$ cat config.mk
export PLATFORM = ihp-sg13g2
export DESIGN_NAME = bfp_bw_tracker
export DESIGN_NICKNAME = d
export VERILOG_FILES = /design/src/rtl/bfp_bw_tracker.sv
export SDC_FILE = /design/constraint.sdc
export NUM_CORES = 1
export LEC_CHECK = 0
export BUFFER_PORTS_ARGS = -buffer_cell sg13g2_buf_2
export CAP_MARGIN = 40
export CORE_MARGIN = 22
export CORE_UTILIZATION = 30
export CTS_CLUSTER_SIZE = 5
export DETAILED_ROUTE_END_ITERATION = 6
export PLACE_DENSITY = 0.46
export RECOVER_POWER = 50
export SYNTH_ARGS = -nofsm -noshare
export SYNTH_HDL_FRONTEND = slang
export SYNTH_SLANG_ARGS = --single-unit
$ cat constraint.sdc
create_clock -name clk -period 1.54 [get_ports clk]
set_input_delay 0.154 -clock clk [delete_from_list [all_inputs] [get_ports clk]]
set_output_delay 0.154 -clock clk [all_outputs]
set_load 0.005 [all_outputs]
$ cat src/rtl/bfp_bw_tracker.sv
// Block-floating-point bit-width tracker: reports the widest signed word seen over a 2^FFT_N sample block.
// Optional BFP_FULLSCALE_FLAG_EN adds a fullscale flag for blocks containing the most-negative value.
module bfp_bw_tracker #(
    parameter int FFT_DW    = 16,
    parameter int FFT_BFPDW = 5,
    parameter int FFT_N     = 10
) (
    input  logic                        clk,
    input  logic                        rst,
    input  logic                        start,
    input  logic                        din_valid,
    input  logic signed [FFT_DW-1:0]    din_re,
    input  logic signed [FFT_DW-1:0]    din_im,
    output logic                        busy,
    output logic                        bw_valid,
    output logic        [FFT_BFPDW-1:0] bw
`ifdef BFP_FULLSCALE_FLAG_EN
    ,
    output logic                        fullscale
`endif
);

    localparam logic [FFT_DW-1:0] MOST_NEG = {1'b1, {(FFT_DW-1){1'b0}}};

    function automatic logic [FFT_BFPDW-1:0] word_width(input logic signed [FFT_DW-1:0] x);
        logic [FFT_DW-1:0]    y;
        logic [FFT_BFPDW-1:0] w;
        w = '0;
        // Negative values are measured on their complement so that -1 maps to 0 like 0 does
        y = x[FFT_DW-1] ? ~x : x;
        for (int i = 0; i < FFT_DW; i++) begin
            if (y[i]) w = FFT_BFPDW'(i + 1);
        end
        if (x == MOST_NEG) w = FFT_BFPDW'(FFT_DW);
        return w;
    endfunction

    function automatic logic [FFT_BFPDW-1:0] umax(input logic [FFT_BFPDW-1:0] a,
                                                  input logic [FFT_BFPDW-1:0] b);
        return (a > b) ? a : b;
    endfunction

    logic [FFT_N-1:0]     r_cnt;
    logic                 r_busy;
    logic                 r_vld_p1;
    logic                 r_last_p1;
    logic [FFT_BFPDW-1:0] r_s1_p1;
    logic                 r_bwv_p2;
    logic [FFT_BFPDW-1:0] r_acc_p2;
    logic [FFT_BFPDW-1:0] r_bw_p2;

    logic                 w_accept;
    logic [FFT_N-1:0]     w_cnt_cur;
    logic                 w_last;
    logic                 w_abort;
    logic                 w_done;
    logic [FFT_BFPDW-1:0] w_s1;
    logic [FFT_BFPDW-1:0] w_acc_max;

    assign w_accept  = din_valid && (r_busy || start);
    assign w_cnt_cur = start ? '0 : r_cnt;
    assign w_last    = w_accept && (w_cnt_cur == {FFT_N{1'b1}});
    assign w_abort   = start && r_busy;
    assign w_s1      = umax(word_width(din_re), word_width(din_im));
    assign w_acc_max = umax(r_acc_p2, r_s1_p1);
    assign w_done    = r_vld_p1 && r_last_p1 && !w_abort;

    always_ff @(posedge clk) begin
        if (rst) begin
            r_cnt     <= '0;
            r_busy    <= 1'b0;
            r_vld_p1  <= 1'b0;
            r_last_p1 <= 1'b0;
            r_bwv_p2  <= 1'b0;
        end else begin
            if (w_accept)   r_cnt <= w_cnt_cur + 1'b1;
            else if (start) r_cnt <= '0;
            if (w_last)     r_busy <= 1'b0;
            else if (start) r_busy <= 1'b1;
            r_vld_p1  <= w_accept;
            r_last_p1 <= w_last;
            r_bwv_p2  <= w_done;
        end
    end

    // Stage 1: per-sample width
    always_ff @(posedge clk) begin
        r_s1_p1 <= w_s1;
    end

    // Stage 2: running maximum; a start drops whatever stage 1 holds from an aborted block
    always_ff @(posedge clk) begin
        if (rst) begin
            r_acc_p2 <= '0;
            r_bw_p2  <= '0;
        end else begin
            if (start)         r_acc_p2 <= '0;
            else if (r_vld_p1) r_acc_p2 <= w_acc_max;
            if (w_done)        r_bw_p2  <= w_acc_max;
        end
    end

    assign busy     = r_busy;
    assign bw_valid = r_bwv_p2;
    assign bw       = r_bw_p2;

`ifdef BFP_FULLSCALE_FLAG_EN
    logic r_fs_p1;
    logic r_fsacc_p2;
    logic r_fs_p2;
    logic w_fs;

    assign w_fs = (din_re == MOST_NEG) || (din_im == MOST_NEG);

    always_ff @(posedge clk) begin
        r_fs_p1 <= w_fs;
    end

    always_ff @(posedge clk) begin
        if (rst) begin
            r_fsacc_p2 <= 1'b0;
            r_fs_p2    <= 1'b0;
        end else begin
            if (start)         r_fsacc_p2 <= 1'b0;
            else if (r_vld_p1) r_fsacc_p2 <= r_fsacc_p2 | r_fs_p1;
            if (w_done)        r_fs_p2    <= r_fsacc_p2 | r_fs_p1;
        end
    end

    assign fullscale = r_fs_p2;
`endif

endmodule

==> reports/metrics.yaml <==
synth:
  ys_ff_latch: 29
  seq_area_frac_synth: 0.3460
  yosys.cell_types.count: 34
  ys_top_cells_by_count: "39 x nor2_1, 29 x dfrbpq_1, 21 x inv_1, 21 x o21ai_1, 20 x nor3_1"
  syn_inst: 301
  synth_area_um2: 4106
  ys.flop_type: "dfrbpq_1"
  avgSynthCellArea_um2: 13.64
  yosysTopAreaCell: "dfrbpq_1"
  yosys_warnings: 1
  synth_top_area_frac: 0.3460
  post-synth-top-count-cell: "nor2_1"
  netlist_top_cells_area: "dfrbpq_1 35%, nor2_1 6.9%, o21ai_1 4.6%, mux2_1 4.4%, nor3_1 4.4%"
sta:
  fmax_mhz: 721.5
  setup_ws_ps: 154.1
  hold_slack_ps: 82.24
  tightestPinTransition_ps: 230.9
  finalSetupViolCount: 0
  post-route-min-period_ps: 1386
  fin_skew_ps: 2.713
  post-route-period-util: 0.9000
  drv_fanout: 0
  maxSlewHeadroom: 0.9079
  hold_violations: 0
  rsz0062_at_grt: "false"
  finalMaxSlewViolations: 0
setup_path:
  end_kind: "flip-flop"
  crit_fanout: 8
  cp-start-kind: "input port"
  cp_data_required_time_ps: 1640
  critical_path_class: "input port to flip-flop"
  cp.arrival_ps: 1490
floorplanning:
  io_pins: 43
  taps: 0
  fp.dieW_um: 161.0
  die_h_um: 161.0
  row_count: 30
  dieArea_um2: 25920
  coreArea_um2: 13230
  start_util: 0.3104
placement:
  hpwl_um: 6541
  portBuffers: 42
  dpl_worst_slack_ps: -77.27
  gp_congestion: 0.4976
drt:
  metal4_length_um: 105
  num_vias: 2286
  drc: 0
  drt_iter0_markers: 83
  wl_per_cell_um: 19.00
  wl_um: 7886
  wl_metal2_um: 4420
  drtPass1Iterations: 4
  detail-route-antenna-nets: 0
  viasPerCell: 5.508
  dr_wl_metal3_um: 3359
cells_and_area:
  nNetsFinal: 450
  area_delta_synth_final_pct: 22.32
  drive_above_1_share: 0.1349
  antennaDiodeCount: 0
power_and_ir_drop:
  power.leakage_nw: 519.4
  combPwrFrac: 0.141
  switching_share: 0.1853
  intPower_w: 0.001354
  max-vdd-ir-drop_mv: 5.604
  power_frac_clock: 0.238
  p_sw_w: 0.0003081
  total_power_w: 0.001663
  p_seq_frac: 0.620
  p_per_area_nw_per_um2: 331.1
clocking:
  cts_root_buf: "buf_4"
  cts_buffers: 9
  cts-resized-gates: 0
  htreeDepth: 3
  clk_path_buf_depth: 2
  cts_sinks: 29
  cts_tree: "built"
  clk_latency_ps: 220
  path_clk_slew_ps: 40
global_route:
  antenna_found_initial: 0
  grt_max_degree: 9
  grt_overflow: 0
  grt_pass1_vias: 2285
  grt_use_total: 0.04271
  grt_pass1_wl_um: 12860
run_status:
  status: "completed"
hold_path:
  hp-class: "input port to flip-flop"
job:
  cap_violations: 0
[logic make-up after synthesis]
family,synth area share
AO/OA/AOI/OAI,0.1608
other,0.001768
multiplexers,0.04419
XOR/XNOR,0.03535
buffers and inverters,0.05789
AND/OR/NAND/NOR,0.3540
flip-flops,0.3460
[worst max-delay path, stage by stage]
cell      delay [ps]
buf_1            130
buf_8            120
inv_1             40
nor3_1           110
nand4_1          180
buf_1            140
nand2_1           80
nor3_1            70
nand2b_2          40
nand4_1          190
nand2b_2          80
mux2_1           160
[cell usage in the layout (no fill, tap or decap), types with 11 or more instances in the layout]
cell type,n
buf_2,35
nor2_1,39
nor2b_1,13
tiehi,29
nor3_1,20
a21oi_1,16
nand2_1,12
dfrbpq_1,29
inv_1,24
a22oi_1,11
buf_1,46
o21ai_1,21
nand2b_1,15
[layer usage]
| layer | part of all wire | vias up | track usage |
|---|---|---|---|
| Metal5 | 0 | - | 0 |
| Metal4 | 0.013 | 0 | 0 |
| Metal3 | 0.43 | 22 | 0.06509 |
| Metal2 | 0.56 | 985 | 0.1112 |
| Metal1 | - | 1279 | - |
[power groups by stage]
| stage | sequential [W] | clock (W) | combinational (W) |
|---|---|---|---|
| after floorplan | 0.00104 | 0 | 0.000142 |
| after global placement | 0.00104 | 0 | 0.000234 |
| after detailed placement | 0.00104 | 0 | 0.000235 |
| after CTS | 0.00103 | 0.000417 | 0.000236 |
| after global routing | 0.00103 | 0.000456 | 0.000261 |
| final | 0.00103 | 0.000396 | 0.000235 |
[through the flow]
step / cells / TNS [ps] / util / area, um^2
3_5_place_dp: 403 / -169.5 / 0.3698 / 4892
2_1_floorplan: 329 / 0 / - / 4309
3_3_place_gp: 403 / -141.1 / 0.3698 / 4892
4_1_cts: 415 / 0 / 0.3809 / 5039
6_report: 415 / 0 / 0.3797 / 5022
5_1_grt: 415 / 0 / 0.3797 / 5022
[registers in the layout, indices dropped and copies added (netlist names)]
signal,cells
busy,1
bw,5
r_cnt,10
r_s1_p1,5
bw_valid,1
r_acc_p2,5
r_vld_p1,1
r_last_p1,1
[worst paths after layout]
check,startpoint,end,slack (ps),cells past startpoint
worst max register to register,r_cnt[0]$_SDFF_PP0_,busy$_SDFFE_PP0P_,160,9
worst min register to register,r_acc_p2[4]$_SDFFE_PP0P_,r_acc_p2[4]$_SDFFE_PP0P_,310,2
worst min-delay path,rst,r_cnt[0]$_SDFF_PP0_,80,2
worst max-delay path,din_re[15],r_s1_p1[2]$_DFF_P_,150,12
[layout make-up]
class	instances	area, um^2
Fill cell	906	8205
Multi-Input combinational cell	240	2440
Sequential cell	29	1421
Timing Repair Buffer	82	675.0
Tie cell	29	210.5
Clock buffer	9	130.6
Inverter	23	128.8
Clock inverter	3	16.33
[timing repair]
| item | CTS | global route |
|---|---|---|
| setup endpoints to repair | 0 | 1 |
| setup buffers | 0 | 0 |
| hold buffers | 0 | 0 |
No activity file was read; power rests on OpenSTA's default activity.
